**src/rtl/debounce_pkg.sv**
```systemverilog
// Shared constants and helpers for the multi-channel button debouncer.
package debounce_pkg;

    localparam int unsigned CLK_HZ            = 32'd100_000_000;
    localparam int unsigned DEBOUNCE_MS       = 32'd10;
    localparam int unsigned DEF_STABLE_CYC    = (CLK_HZ / 32'd1000) * DEBOUNCE_MS;
    localparam int unsigned DEF_REPEAT_DELAY  = 32'd50_000_000;
    localparam int unsigned DEF_REPEAT_PERIOD = 32'd10_000_000;

    // Bits needed to encode values 0..n-1, never less than one bit.
    function automatic int unsigned cnt_width(input int unsigned n);
        if (n < 32'd3) begin
            return 32'd1;
        end else begin
            return $clog2(n);
        end
    endfunction

endpackage

```
**src/rtl/debounce_ch.sv**
```systemverilog
// One debounced channel: 2-FF synchroniser, stability counter, press/release
// strobes and an optional auto-repeat strobe while the button is held.
module debounce_ch
    import debounce_pkg::*;
#(
    parameter int unsigned STABLE_CYC    = DEF_STABLE_CYC,
    parameter int unsigned ACTIVE_LOW    = 32'd0,
    parameter int unsigned REPEAT_EN     = 32'd0,
    parameter int unsigned REPEAT_DELAY  = DEF_REPEAT_DELAY,
    parameter int unsigned REPEAT_PERIOD = DEF_REPEAT_PERIOD
) (
    input  logic clk_i,
    input  logic rstn_i,
    input  logic btn_i,
    output logic level_o,
    output logic press_o,
    output logic release_o,
    output logic repeat_o
);

    localparam int unsigned CW   = cnt_width(STABLE_CYC + 32'd1);
    localparam int unsigned RMAX = (REPEAT_DELAY > REPEAT_PERIOD) ? REPEAT_DELAY : REPEAT_PERIOD;
    localparam int unsigned RW   = cnt_width(RMAX + 32'd1);

    localparam logic [CW-1:0] CNT_LAST = CW'(STABLE_CYC - 32'd1);
    localparam logic [RW-1:0] DLY_LAST = RW'(REPEAT_DELAY - 32'd1);
    localparam logic [RW-1:0] PER_LAST = RW'(REPEAT_PERIOD - 32'd1);
    localparam logic          IDLE_LVL = (ACTIVE_LOW != 32'd0) ? 1'b1 : 1'b0;
    localparam logic          REP_ON   = (REPEAT_EN != 32'd0) ? 1'b1 : 1'b0;

    logic          sync0_q, sync0_d;
    logic          sync1_q, sync1_d;
    logic [CW-1:0] cnt_q, cnt_d;
    logic          level_q, level_d;
    logic          press_q, press_d;
    logic          release_q, release_d;
    logic [RW-1:0] rcnt_q, rcnt_d;
    logic          first_q, first_d;
    logic          repeat_q, repeat_d;
    logic          s;
    logic          toggle;
    logic [RW-1:0] rpt_last;

    // Next-state logic for qualification, strobes and the repeat timer.
    always_comb begin
        sync0_d   = btn_i;
        sync1_d   = sync0_q;
        s         = sync1_q ^ IDLE_LVL;
        toggle    = 1'b0;
        cnt_d     = cnt_q;
        level_d   = level_q;

        if (s == level_q) begin
            cnt_d = {CW{1'b0}};
        end else if (cnt_q == CNT_LAST) begin
            toggle  = 1'b1;
            level_d = ~level_q;
            cnt_d   = {CW{1'b0}};
        end else begin
            cnt_d = cnt_q + CW'(1'b1);
        end

        press_d   = toggle & ~level_q;
        release_d = toggle & level_q;

        // The first pulse waits REPEAT_DELAY, later ones REPEAT_PERIOD; the
        // timer reloads on each pulse and is held clear while released.
        rpt_last = first_q ? DLY_LAST : PER_LAST;
        if (!level_q || toggle) begin
            rcnt_d   = {RW{1'b0}};
            first_d  = 1'b1;
            repeat_d = 1'b0;
        end else if (rcnt_q == rpt_last) begin
            rcnt_d   = {RW{1'b0}};
            first_d  = 1'b0;
            repeat_d = REP_ON;
        end else begin
            rcnt_d   = rcnt_q + RW'(1'b1);
            first_d  = first_q;
            repeat_d = 1'b0;
        end
    end

    // Channel state registers with asynchronous clear.
    always_ff @(posedge clk_i or negedge rstn_i) begin
        if (!rstn_i) begin
            sync0_q   <= IDLE_LVL;
            sync1_q   <= IDLE_LVL;
            cnt_q     <= {CW{1'b0}};
            level_q   <= 1'b0;
            press_q   <= 1'b0;
            release_q <= 1'b0;
            rcnt_q    <= {RW{1'b0}};
            first_q   <= 1'b1;
            repeat_q  <= 1'b0;
        end else begin
            sync0_q   <= sync0_d;
            sync1_q   <= sync1_d;
            cnt_q     <= cnt_d;
            level_q   <= level_d;
            press_q   <= press_d;
            release_q <= release_d;
            rcnt_q    <= rcnt_d;
            first_q   <= first_d;
            repeat_q  <= repeat_d;
        end
    end

    assign level_o   = level_q;
    assign press_o   = press_q;
    assign release_o = release_q;
    assign repeat_o  = repeat_q;

endmodule

```
**src/rtl/multi_debounce.sv**
```systemverilog
// N independent debounced button channels; the top only fans vectors in and out.
module multi_debounce
    import debounce_pkg::*;
#(
    parameter int unsigned CH            = 32'd4,
    parameter int unsigned STABLE_CYC    = DEF_STABLE_CYC,
    parameter int unsigned ACTIVE_LOW    = 32'd0,
    parameter int unsigned REPEAT_EN     = 32'd0,
    parameter int unsigned REPEAT_DELAY  = DEF_REPEAT_DELAY,
    parameter int unsigned REPEAT_PERIOD = DEF_REPEAT_PERIOD
) (
    input  logic          clk100_i,
    input  logic          rstn_i,
    input  logic [CH-1:0] btn_i,
    output logic [CH-1:0] level_o,
    output logic [CH-1:0] press_o,
    output logic [CH-1:0] release_o,
    output logic [CH-1:0] repeat_o
);

    for (genvar g = 0; g < int'(CH); g++) begin : g_ch
        debounce_ch #(
            .STABLE_CYC   (STABLE_CYC),
            .ACTIVE_LOW   (ACTIVE_LOW),
            .REPEAT_EN    (REPEAT_EN),
            .REPEAT_DELAY (REPEAT_DELAY),
            .REPEAT_PERIOD(REPEAT_PERIOD)
        ) u_ch (
            .clk_i    (clk100_i),
            .rstn_i   (rstn_i),
            .btn_i    (btn_i[g]),
            .level_o  (level_o[g]),
            .press_o  (press_o[g]),
            .release_o(release_o[g]),
            .repeat_o (repeat_o[g])
        );
    end

endmodule

```
**config.mk**
```make
export PLATFORM = asap7
export DESIGN_NAME = multi_debounce
export DESIGN_NICKNAME = d
export VERILOG_FILES = /design/src/rtl/debounce_pkg.sv /design/src/rtl/debounce_ch.sv /design/src/rtl/multi_debounce.sv
export SDC_FILE = /design/constraint.sdc
export NUM_CORES = 1
export LEC_CHECK = 0
export BUFFER_PORTS_ARGS = -buffer_cell BUFx3_ASAP7_75t_R
export CORE_UTILIZATION = 55
export CORNER = TC
export DETAILED_ROUTE_END_ITERATION = 6
export GPL_ROUTABILITY_DRIVEN = 1
export GPL_TIMING_DRIVEN = 1
export PLACE_DENSITY_LB_ADDON = 0.15
export SLEW_MARGIN = 20
export SYNTH_ARGS = -nofsm -noshare
export SYNTH_HDL_FRONTEND = slang
export SYNTH_HIERARCHICAL = 1
export SYNTH_MINIMUM_KEEP_SIZE = 0
export SYNTH_SLANG_ARGS = --single-unit
```
**constraint.sdc**
```tcl
# times in ps, capacitances in fF
create_clock -name clk100_i -period 708 [get_ports clk100_i]
set_input_delay 141.6 -clock clk100_i [delete_from_list [all_inputs] [get_ports clk100_i]]
set_output_delay 141.6 -clock clk100_i [all_outputs]
set_load 5 [all_outputs]
```
# Word level (Yosys, flattened, before mapping)
# Cells that the tools add are included.
# W data, S select, Z words.
# totals
ff_bits	100
# classes
n_reduce_logical	4
eq_ne	8
add_sub_neg	4
mux	16
n_bitwise	16
# ops
op	count
$mux W20	8
$add A20 B1 Y20 const B	4
$eq A20 B20 Y1 const B	4
$and A1 B1 Y1	8
$mux W1	8
$not A1 Y1	8
$reduce_and A2 Y1	4
$eq A1 B1 Y1	4

# Longest topological paths before layout
# Gate-level depths: netlist (run 1).
# depth
ltp_word	4
depth_mapped	6
ltp_nobuf	4

# Cells and area by module
# Netlist (run 1), hierarchy kept.
# by_module_without_submodules
mod	seq_area_each_um2	area_each_um2	cells_per_inst	n_inst
debounce_ch	9.477	19.464	128	4

# Worst setup path before layout (run 1)
# OpenSTA, ideal clock, no wires.
# synth_path
kind	flip-flop to flip-flop
from	register g_ch[0].u_ch.cnt_q[0]
to	register g_ch[0].u_ch.cnt_q[17]
synth_period_minus_slack_ps	266.1
t_required_ps	685.3
arrival_ps	243.4
path_buffers	2
stages_incl_launch_ff	7
setup_ps	22.7
path_slack_ps	441.9
path_cell_list	DFFASRHQNx1 -> OR5x1 -> BUFx6f -> OR3x1 -> BUFx6f -> OAI21x1 -> AND4x1
# synth_between
elab_chain_cells	3
word_cells_on_any_way	4
cone_classes	1 x add/sub; 1 x eq/ne; 2 x mux
# synth_lines
element	line	rtl
start, declared	debounce_ch.sv:33	logic [CW-1:0] cnt_q, cnt_d;
start signal, assigned	debounce_ch.sv:89	cnt_q <= {CW{1'b0}};
start signal, assigned	debounce_ch.sv:99	cnt_q <= cnt_d;
$add A20 B1 Y20 / $eq A20 B20 Y1 (equally long branches)	debounce_ch.sv:60, debounce_ch.sv:55	
$mux W20 *	debounce_ch.sv:55	end else if (cnt_q == CNT_LAST) begin
$mux W20 *	debounce_ch.sv:53	if (s == level_q) begin
net g_ch[0].u_ch.cnt_d[17]	debounce_ch.sv:33	
# Mark *: on every way through the listed nets, which the timed path passes. The rest lies on a longest branch.
# A chain may end at the register's enable or synchronous reset.

# Worst setup path in the final report (run 1)
# layout_path
from	register g_ch[0].u_ch.level_q
to	output level_o[0]
# layout_lines
element	line	rtl
start, declared	debounce_ch.sv:34	logic level_q, level_d;
start signal, assigned	debounce_ch.sv:100	level_q <= level_d;
end, declared	multi_debounce.sv:15	output logic [CH-1:0] level_o,
# No word-level cell between the ends.

==> results.md, run 1 <==
* WHS at 45.1 ps
* Flop pwr share at 47.8%
* CTS tree: built
* Pwr dens at 2450 nW/um2
* Share of cells above drive strength 1 at 17.2%
* Hold buffer count at CTS at 0
* Least-Margin Pin Slew at 173 ps
* Final setup vio count at 0
* Crit path cell chain: INVx1 > BUFx3
* Vias at 4979
* Core footprint at 137 um2
* Remaining DRCs at 0
* Tcrit/Tclk final at 47.2%
* Die H at 13.9 um
* Worst Setup End Kind: output port
* Endpoints failing hold at 0
* M4 WL at 82 um
* Worst skew pair latency at 68 ps
* Setup Fix Bufs, Post-CTS at 0
* Synthesized area per cell at 0.152 um2
* Type of the worst min-delay path: reg -> reg
* Internal power at 0.136 mW
* Die footprint at 193 um2
* Max stage delay cell, worst path: DFFASRHQNx1
* Layout area overhead at 9.81%
* Number of I/O pins at 22
* CP Data Required Time at 566 ps
* Total inserted antenna cells at 0
* Final WL at 1230 um
* Row cnt at 43
* Synth cell types at 23
* Max-slew headroom at the worst pin at 46.0%
* H-tree levels at 3
* Post-layout power at 0.210 mW
* Leak pwr at 53.6 nW
* Final #Nets at 619
* Number of global-route vias before repair at 4531
* Setup WS pre-CTS at 408 ps
* Critical R2R Launch: g_ch[2].u_ch/cnt_q[0]
* CP delay by family, top: flip-flops
* Post-detailed-route wirelength per cell at 1.75 um
* Yosys reg bits at 100
* CTS buffer count at 9
* Cell area after synthesis at 77.9 um2
* Dpl hpwl at 868 um
* Post-Synthesis Cells at 512
* Hold path start: g_ch[0].u_ch/sync0_q
* I/O Buffers at 17
* Combinational share of power at 7.5%
* Final min period at 334 ps
* Total gr overflow at 0
* Initial core utilization at 56.7%
* Final Util at 62.3%
* Overall Global Routing Usage at 8.05%
* CP max FO at 3
* GP Congestion at 0.499
* Worst-path clk slew at 31 ps
* Die width at 13.9 um
* M3 Routed Length at 657 um
* Routed vias/inst at 7.07
* Max-slew violations at 0
* Antenna viol nets, final at 0
* DR iter-0 viols at 108
* Status: completed
* CP Class: reg -> out
* CTS sink cnt at 100
* Drt pass-1 iters at 3
* Clk buf depth at 2
* CP bufs+invs at 2
* Max_cap viols at 0
* CP startpoint: g_ch[0].u_ch/level_o
* # resized after CTS at 0
* NetSw at 0.0741 mW
* Root Driver: BUFx4
* Maximum VDD drop at 1.02 mV
* Sw frac at 35.3%
* Final setup margin at 374 ps
* First-pass GRT wire length at 2070 um
* FMAX at 2990 MHz
* Startpoint Class: flip-flop
* RSZ-0062 raised after global routing: no
* Sequential area share after synthesis at 48.7%
* Slowest cell delay on critical path at 72 ps
* Crit path DAT at 193 ps
* Clock network power share at 44.7%
* Fillers at 735
* Ys Warns at 36
* Largest net degree at the start of global routing at 59
* M2 wire length at 473 um
* Setup TNS at 0 ps
* Worst Skew at 5.03 ps
-- area by class of cell --
class                      instances  area, um2  share of cell area (%)
clock inverter                     6      0.569                   0.665
timing repair buffer              18       1.57                    1.84
sequential                       100       37.9                    44.3
multi-input combinational        320       34.6                    40.5
clock buffer                      10       1.12                    1.31
inverter                          60       2.62                    3.07
tap                               86       2.51                    2.93
tie                              104       4.55                    5.32
-- worst reg2reg max path: stages (launching register included) --
cell and delay, ps:
DFFASRHQNx1 82, OR5x1 74, OR3x1 71, OR5x1 57, AND4x1 19
-- final timing paths --
path	endpoint	slack, ps	cells after the start
worst max-delay path	level_o[0]	374	2
worst min-delay path	g_ch[0].u_ch/s	45	1
worst max register to register	g_ch[2].u_ch/cnt_q[19]	400	4
worst min register to register	g_ch[0].u_ch/s	45	1
max in group asynchronous	g_ch[2].u_ch/release_o	472	2
min in group asynchronous	g_ch[3].u_ch/cnt_q[13]	85	1
-- cell usage after synthesis --
library cell | count | share of area, %
AND2x2 | 4 | 0.45
AND3x1 | 56 | 6.3
AND3x2 | 4 | 0.52
AND4x1 | 32 | 4.2
AO21x1 | 4 | 0.45
AO31x2 | 16 | 4.8
BUFx2 | 16 | 1.5
BUFx6f | 8 | 1.5
DFFASRHQNx1 | 100 | 49
INVx1 | 60 | 3.4
NAND2x1 | 20 | 2.2
NOR2x1 | 12 | 1.3
NOR3x1 | 12 | 2.5
OA21x2 | 12 | 1.6
OAI21x1 | 24 | 3.6
OR2x2 | 20 | 2.2
OR3x1 | 44 | 4.9
OR4x1 | 28 | 3.7
OR5x1 | 16 | 2.4
TIEHIx1 | 4 | 0.22
TIELOx1 | 4 | 0.22
XNOR2x2 | 8 | 1.6
XOR2x2 | 8 | 1.6
-- per-stage QoR --
stage / cell area (um2) / cells
after floorplan: 82.1 / 608
after global placement: 83.8 / 688
after detailed placement: 83.8 / 688
after CTS: 85.5 / 704
after global routing: 85.5 / 704
final: 85.5 / 704
-- layout by cell type (no fill, tap or decap) --
cell / n
DFFASRHQNx1: 100
OA21x2: 12
OR3x1: 44
INVx6: 1
INVx1: 60
BUFx10: 1
OR2x2: 20
BUFx3: 18
OAI21x1: 24
AO31x2: 16
XOR2x2: 8
TIELOx1: 4
XNOR2x2: 8
AND2x2: 4
NAND2x1: 20
OR5x1: 16
NOR3x1: 12
NOR2x1: 12
AND3x2: 4
BUFx4: 9
INVx5: 1
OR4x1: 28
AND3x1: 56
INVx4: 4
AO21x1: 4
TIEHIx1: 100
AND4x1: 32
-- state kept, by name, summed over array words and instances, names as in the netlist --
name and flops:
g_ch.u_ch/cnt_q 80, g_ch.u_ch/level_o 4, g_ch.u_ch/press_o 4, g_ch.u_ch/release_o 4, g_ch.u_ch/s 4, g_ch.u_ch/sync0_q 4
-- kinds of logic (layout without fill, tap and decap cells) --
family / after synthesis / count (layout) / synth area share [%]
flops: 100 / 100 / 48.7
xor+xnor: 16 / 16 / 3.30
compound gates: 56 / 56 / 10.4
buf+inv: 84 / 94 / 6.37
other cells: 8 / 104 / 0.449
simple gates: 248 / 248 / 30.8
-- per-layer routing --
metal	vias up	share of wire (%)	global-route usage [%]
M2	2843	38	17.8
M3	212	53	17.1
M7	-	0	0
M1	1901	-	-
M5	0	1.5	1.76
M4	23	6.7	2.75
M6	0	0	0
-- power by group through the flow --
stage	clock network, mW	registers (mW)	logic [mW]
global route	0.101	0.100	0.0170
CTS	0.0954	0.100	0.0157
global placement	0	0.103	0.0155
floorplan	0	0.103	0.0121
finish	0.0937	0.100	0.0158
detailed placement	0	0.104	0.0157
(Power assumes the default switching activity.)
==> inputs of run 2 (changes only) <==
clock period = 310 ps   (was 708 ps; I/O delays follow)
==> run 2 against run 1 <==
Global-route usage grew 0.30 points. Wire length grew 4.2%. Die area is the same. Worst setup slack lost 360 ps. Cell count grew 4.7%. Clock skew grew 0.71 ps. Design area grew 3.8%. Clock power grew 120%. Count of clock-buffer cells in the layout shrank 1. Largest power group unchanged.
==> results.md, run 2 (synthesis results as in run 1) <==
* Final Util at 64.6%
* Post-Place Cell Area at 86.2 um2
* Vias at 5228
* Number of I/O pins at 22
* Final #Nets at 652
* Drt pass-1 iters at 3
* Dpl hpwl at 917 um
* Die width at 13.9 um
* CP max FO at 12
* Max stage delay cell, worst path: OR5x1
* Reg2reg path depth at 4
* Final WL at 1280 um
* Post-route cell area at 88.7 um2
* Core footprint at 137 um2
* Initial core utilization at 56.7%
* NetSw at 0.175 mW
* DR iter-0 viols at 114
* Total inserted antenna cells at 0
* M2 wire length at 503 um
* Final setup vio count at 0
* Max_cap viols at 0
* FMAX at 3380 MHz
* Largest net degree at the start of global routing at 39
* Combinational share of power at 9.6%
* Endpoints failing hold at 0
* Antenna viol nets, final at 0
* Startpoint Class: flip-flop
* Pwr dens at 5420 nW/um2
* Most flop-heavy register: g_ch.u_ch/cnt_q
* Layout area overhead at 14.0%
* Status: completed
* CP Class: reg -> reg
* CP delay by family, top: simple AND/OR/NAND/NOR gates
* Root Driver: BUFx4
* Overall Global Routing Usage at 8.35%
* H-tree levels at 3
* Clock network power share at 43.3%
* Post-detailed-route wirelength per cell at 1.74 um
* Post-layout power at 0.481 mW
* Row cnt at 43
* Total gr overflow at 0
* Most frequent cells in the layout: DFFASRHQNx1 (100), TIEHIx1 (100), INVx1 (60)
* Number of global-route vias before repair at 4764
* M3 Routed Length at 669 um
* Most frequent CP cell: OR5x1
* Final setup margin at 13.7 ps
* Die H at 13.9 um
* Setup WS pre-CTS at 18.5 ps
* Max FFs per register at 80
* Max-slew violations at 0
* Clk buf depth at 2
* Worst skew pair latency at 68 ps
* Post-Layout Cell Count at 737
* Stages on the worst setup path at 4
* Setup TNS at 0 ps
* I/O Buffers at 17
* CTS buffer count at 9
* Maximum VDD drop at 2.38 mV
* First-pass GRT wire length at 2160 um
* CP bufs+invs at 0
* Worst Skew at 5.74 ps
* Crit path DAT at 361 ps
* Leak pwr at 58.7 nW
* Setup Fix Bufs, Post-CTS at 0
* Worst-path clk slew at 32 ps
* Least-Margin Pin Slew at 134 ps
* Tcrit/Tclk final at 95.6%
* Worst Setup End Kind: flip-flop
* CP Data Required Time at 374 ps
* Hold Crit Depth at 2
* Type of the worst min-delay path: in -> reg
* Crit path cell chain: OR5x1 > OR3x1 > OR5x1 > AND4x1
* Routed vias/inst at 7.09
* Internal power at 0.306 mW
* Placed cells at 715
* Final min period at 296 ps
* Remaining DRCs at 0
* CTS sink cnt at 100
* CTS tree: built
* RSZ-0062 raised after global routing: no
* Max-slew headroom at the worst pin at 58.0%
* WHS at 6.04 ps
* Slowest cell delay on critical path at 77 ps
* GP Congestion at 0.514
* # resized after CTS at 0
* M4 WL at 89 um
* Sw frac at 36.4%
* Die footprint at 193 um2
* Flop pwr share at 47.0%
* Share of cells above drive strength 1 at 21.4%
==> run 2: final timing paths <==
path	from	endpoint	slack (ps)
max	g_ch[3].u_ch/cnt_q[3]	g_ch[3].u_ch/cnt_q[19]	14
min	btn_i[1]	g_ch[1].u_ch/sync0_q	6
max reg2reg	g_ch[3].u_ch/cnt_q[3]	g_ch[3].u_ch/cnt_q[19]	14
min reg2reg	g_ch[2].u_ch/sync0_q	g_ch[2].u_ch/s	47
max in group asynchronous	rstn_i	g_ch[1].u_ch/cnt_q[1]	191
min in group asynchronous	rstn_i	g_ch[3].u_ch/cnt_q[13]	15
==> run 2: timing repair <==
| action | 4_1_cts | 5_1_grt |
|---|---|---|
| hold endpoints to repair | 4 | 2 |
| hold buffers | 4 | 2 |
| endpoints found under the setup margin | 0 | 0 |
==> run 2: final cells by class <==
class,instances,area [um2]
fill,724,48.6
sequential,100,37.9
multi-input combinational,320,34.6
tie,104,4.55
timing repair buffer,51,4.43
inverter,60,2.62
tap,86,2.51
clock inverter,7,1.14
clock buffer,9,0.919
==> run 2: power by group through the flow <==
stage                     Sequential [mW]  Clock, mW  Combinational, mW
after floorplan                     0.236          0             0.0275
after global placement              0.234          0             0.0441
after detailed placement            0.234          0             0.0448
after CTS                           0.226      0.212             0.0457
after global routing                0.226      0.225             0.0493
final                               0.226      0.208             0.0463
==> run 2: routing by layer <==
metal / track usage [%] / part of all wire, % / vias up
M3: 17.3 / 52 / 262
M7: 0 / 0 / -
M6: 0 / 0 / 0
M1: - / - / 1967
M4: 1.70 / 6.9 / 22
M5: 2.20 / 1.7 / 0
M2: 19.7 / 39 / 2977
==> inputs of run 3 (changes only) <==
ABC_AREA = 1   (was default)
SLEW_MARGIN = default   (was 20)
==> run 3 against run 2 <==
Die area grew 18%. Flip-flop and latch count is the same. Hold slack gained 1.1 ps. Cell count grew 17%. Maximum frequency grew 16%. Highest routed layer unchanged.
==> results.md, run 3 <==
* Die H at 15.1 um
* Total gr overflow at 0
* DR iter-0 viols at 139
* Synth cell types at 25
* GP Congestion at 0.537
* CP max FO at 7
* CP startpoint: g_ch[1].u_ch/cnt_q[16]
* Storage cell area at 37.9 um2
* CTS sink cnt at 100
* Drt pass-1 iters at 4
* Total inserted antenna cells at 0
* Multi-input gate area at 49.7 um2
* RSZ-0062 raised after global routing: no
* Compound-cell area share of the yosys netlist at 9.27%
* Antenna viol nets, final at 0
* # resized after CTS at 0
* FMAX at 3920 MHz
* Dpl hpwl at 1090 um
* Crit path DAT at 301 ps
* Status: completed
* Setup TNS at 0 ps
* Ys Warns at 36
* Max-slew violations at 0
* Clk buf depth at 2
* Sequential area share after synthesis at 40.2%
* Simple logic cell fraction of the synthesized area at 42.0%
* Number of I/O pins at 22
* First-pass GRT wire length at 2410 um
* Hold buffer count at CTS at 4
* Initial core utilization at 55.7%
* Row cnt at 48
* Post-synth top area share at 40.2%
* Most common cell after layout, fill and taps aside: NOR2x1
* Startpoint Class: flip-flop
* Worst skew pair latency at 66 ps
* Maximum VDD drop at 1.89 mV
* Critical R2R Launch: g_ch[1].u_ch/cnt_q[16]
* Share of cells above drive strength 1 at 22.5%
* Yosys reg bits at 100
* Die footprint at 228 um2
* Area contributors post-synth: DFFASRHQNx1 (40%), NOR2x1 (10%), NAND3x1 (6.8%), NAND2x1 (6.7%), NOR2x2 (4.3%)
* Remaining DRCs at 0
* Worst-path clk slew at 29 ps
* Final min period at 255 ps
* Pwr dens at 4750 nW/um2
* Type of the worst min-delay path: in -> reg
* Adder and majority gate portion of the synthesized area at 0%
* Number of global-route vias before repair at 5175
* Worst Setup End Kind: flip-flop
* WHS at 7.10 ps
* Overall Global Routing Usage at 8.03%
* Tcrit/Tclk final at 82.2%
* Root Driver: BUFx4
* Async SR Flop Fraction at 100%
* Max-slew headroom at the worst pin at 64.4%
* Final setup vio count at 0
* Leak pwr at 67.2 nW
* Routed vias/inst at 6.37
* Die width at 15.1 um
* Least-Margin Pin Slew at 114 ps
* Final #Nets at 770
* Fillers at 897
* Max_cap viols at 0
* Layout area overhead at 9.27%
* Most flop-heavy register: g_ch.u_ch/cnt_q
* Reg2reg end: g_ch[1].u_ch/cnt_q[14]
* Endpoints failing hold at 0
* Synth cell count leaders: NOR2x1 (108), DFFASRHQNx1 (100), NAND2x1 (72)
* I/O Buffers at 17
* CP Data Required Time at 356 ps
* Largest family of logic cells by synthesized area: simple AND/OR/NAND/NOR gates
* Synthesized area per cell at 0.145 um2
* Post-detailed-route wirelength per cell at 1.63 um
* Flop2flop setup slack at 55 ps
* Vias at 5511
* Setup crit end: g_ch[1].u_ch/cnt_q[14]
* Reg2reg path depth at 6
* Cell area after synthesis at 94.4 um2
* Max FFs per register at 80
* XOR/XNOR share of the synthesized area at 1.36%
* Final WL at 1410 um
* Core footprint at 169 um2
* Count leader, synth: NOR2x1
* Largest net degree at the start of global routing at 36
* Post-synth top area cell: DFFASRHQNx1
* Main synth FF type: DFFASRHQNx1
* CP Class: reg -> reg
* CTS buffer count at 9
* CTS tree: built
* H-tree levels at 3
* Post-Synthesis Cells at 652
* Setup Fix Bufs, Post-CTS at 0
* Worst Skew at 4.84 ps
* Most frequent cells in the layout: NOR2x1 (108), DFFASRHQNx1 (100), TIEHIx1 (100)
## run 3: cell count changes in the layout (fill, tap and decap cells not counted), moves of 20 or more
| cell | previous run | this run |
|---|---|---|
| NAND2x2 | 0 | 20 |
| OR3x1 | 44 | 0 |
| NAND3x1 | 0 | 40 |
| NAND2x1 | 20 | 72 |
| NOR2x1 | 12 | 108 |
| OR4x1 | 28 | 0 |
| NOR2x2 | 0 | 28 |
| AND4x1 | 32 | 0 |
| AO21x1 | 4 | 32 |
| OR2x2 | 20 | 0 |
| AOI21x1 | 0 | 24 |
| BUFx3 | 44 | 22 |
## run 3: metrics by stage
stage	cell area, um2	instances	utilization (%)	total power, mW	setup slack, ps
2_1_floorplan	98.6	748	-	0.268	74.7
3_3_place_gp	101	844	59.7	0.280	59.8
3_5_place_dp	101	844	59.7	0.281	57.3
4_1_cts	103	864	60.8	0.492	55.1
5_1_grt	103	865	60.9	0.506	42.8
6_report	103	865	60.9	0.489	55.1
## run 3: final cells by class
type                            instances  area share (%)
Sequential cell                       100            36.8
Clock inverter                          3           0.226
Tie cell                              104            4.41
Multi-Input combinational cell        444            48.2
Clock buffer                           13            1.40
Inverter                               76            3.79
Tap cell                               96            2.71
Timing Repair Buffer                   29            2.50
## run 3: worst min-delay path by stage
stage,from,endpoint,depth (start not counted)
after floorplan,rstn_i,g_ch[0].u_ch/cnt_q[0],0
after global placement,g_ch[2].u_ch/sync0_q,g_ch[2].u_ch/s,1
after detailed placement,g_ch[2].u_ch/sync0_q,g_ch[2].u_ch/s,1
after CTS,rstn_i,g_ch[2].u_ch/cnt_q[13],1
after global routing,btn_i[0],g_ch[0].u_ch/sync0_q,2
final,btn_i[0],g_ch[0].u_ch/sync0_q,2
## run 3: kinds of logic after synthesis
| kind of cell | count (synthesis) |
|---|---|
| compound gates | 84 |
| xor+xnor | 8 |
| buf+inv | 100 |
| flops | 100 |
| other cells | 8 |
| simple gates | 352 |
## run 3: critical path, cell delays in order (launching register included)
cell         delay, ps
DFFASRHQNx1         85
NOR2x2              27
NAND2x2             22
NOR2x2              17
NAND2x1             16
OAI21x1             40
AOI21x1             24
## run 3: where the power goes
part | internal, mW | leakage, nW | switching, mW | total (mW)
Clock | 0.0873 | 2.01 | 0.128 | 0.215
Combinational | 0.0111 | 50.6 | 0.0355 | 0.0467
Sequential | 0.222 | 14.5 | 0.00531 | 0.228
Total | 0.321 | 67.2 | 0.169 | 0.489
## run 3: metal layers
metal | share of wire, % | vias to the layer above | wire length (um) | GRT usage [%]
M1 | - | 2149 | - | -
M2 | 40 | 3142 | 560 | 18.8
M3 | 53 | 197 | 744 | 16.7
M4 | 5.8 | 23 | 82 | 1.59
M5 | 1.8 | 0 | 25 | 2.11
M6 | 0 | 0 | 0 | 0
M7 | 0 | - | 0 | 0
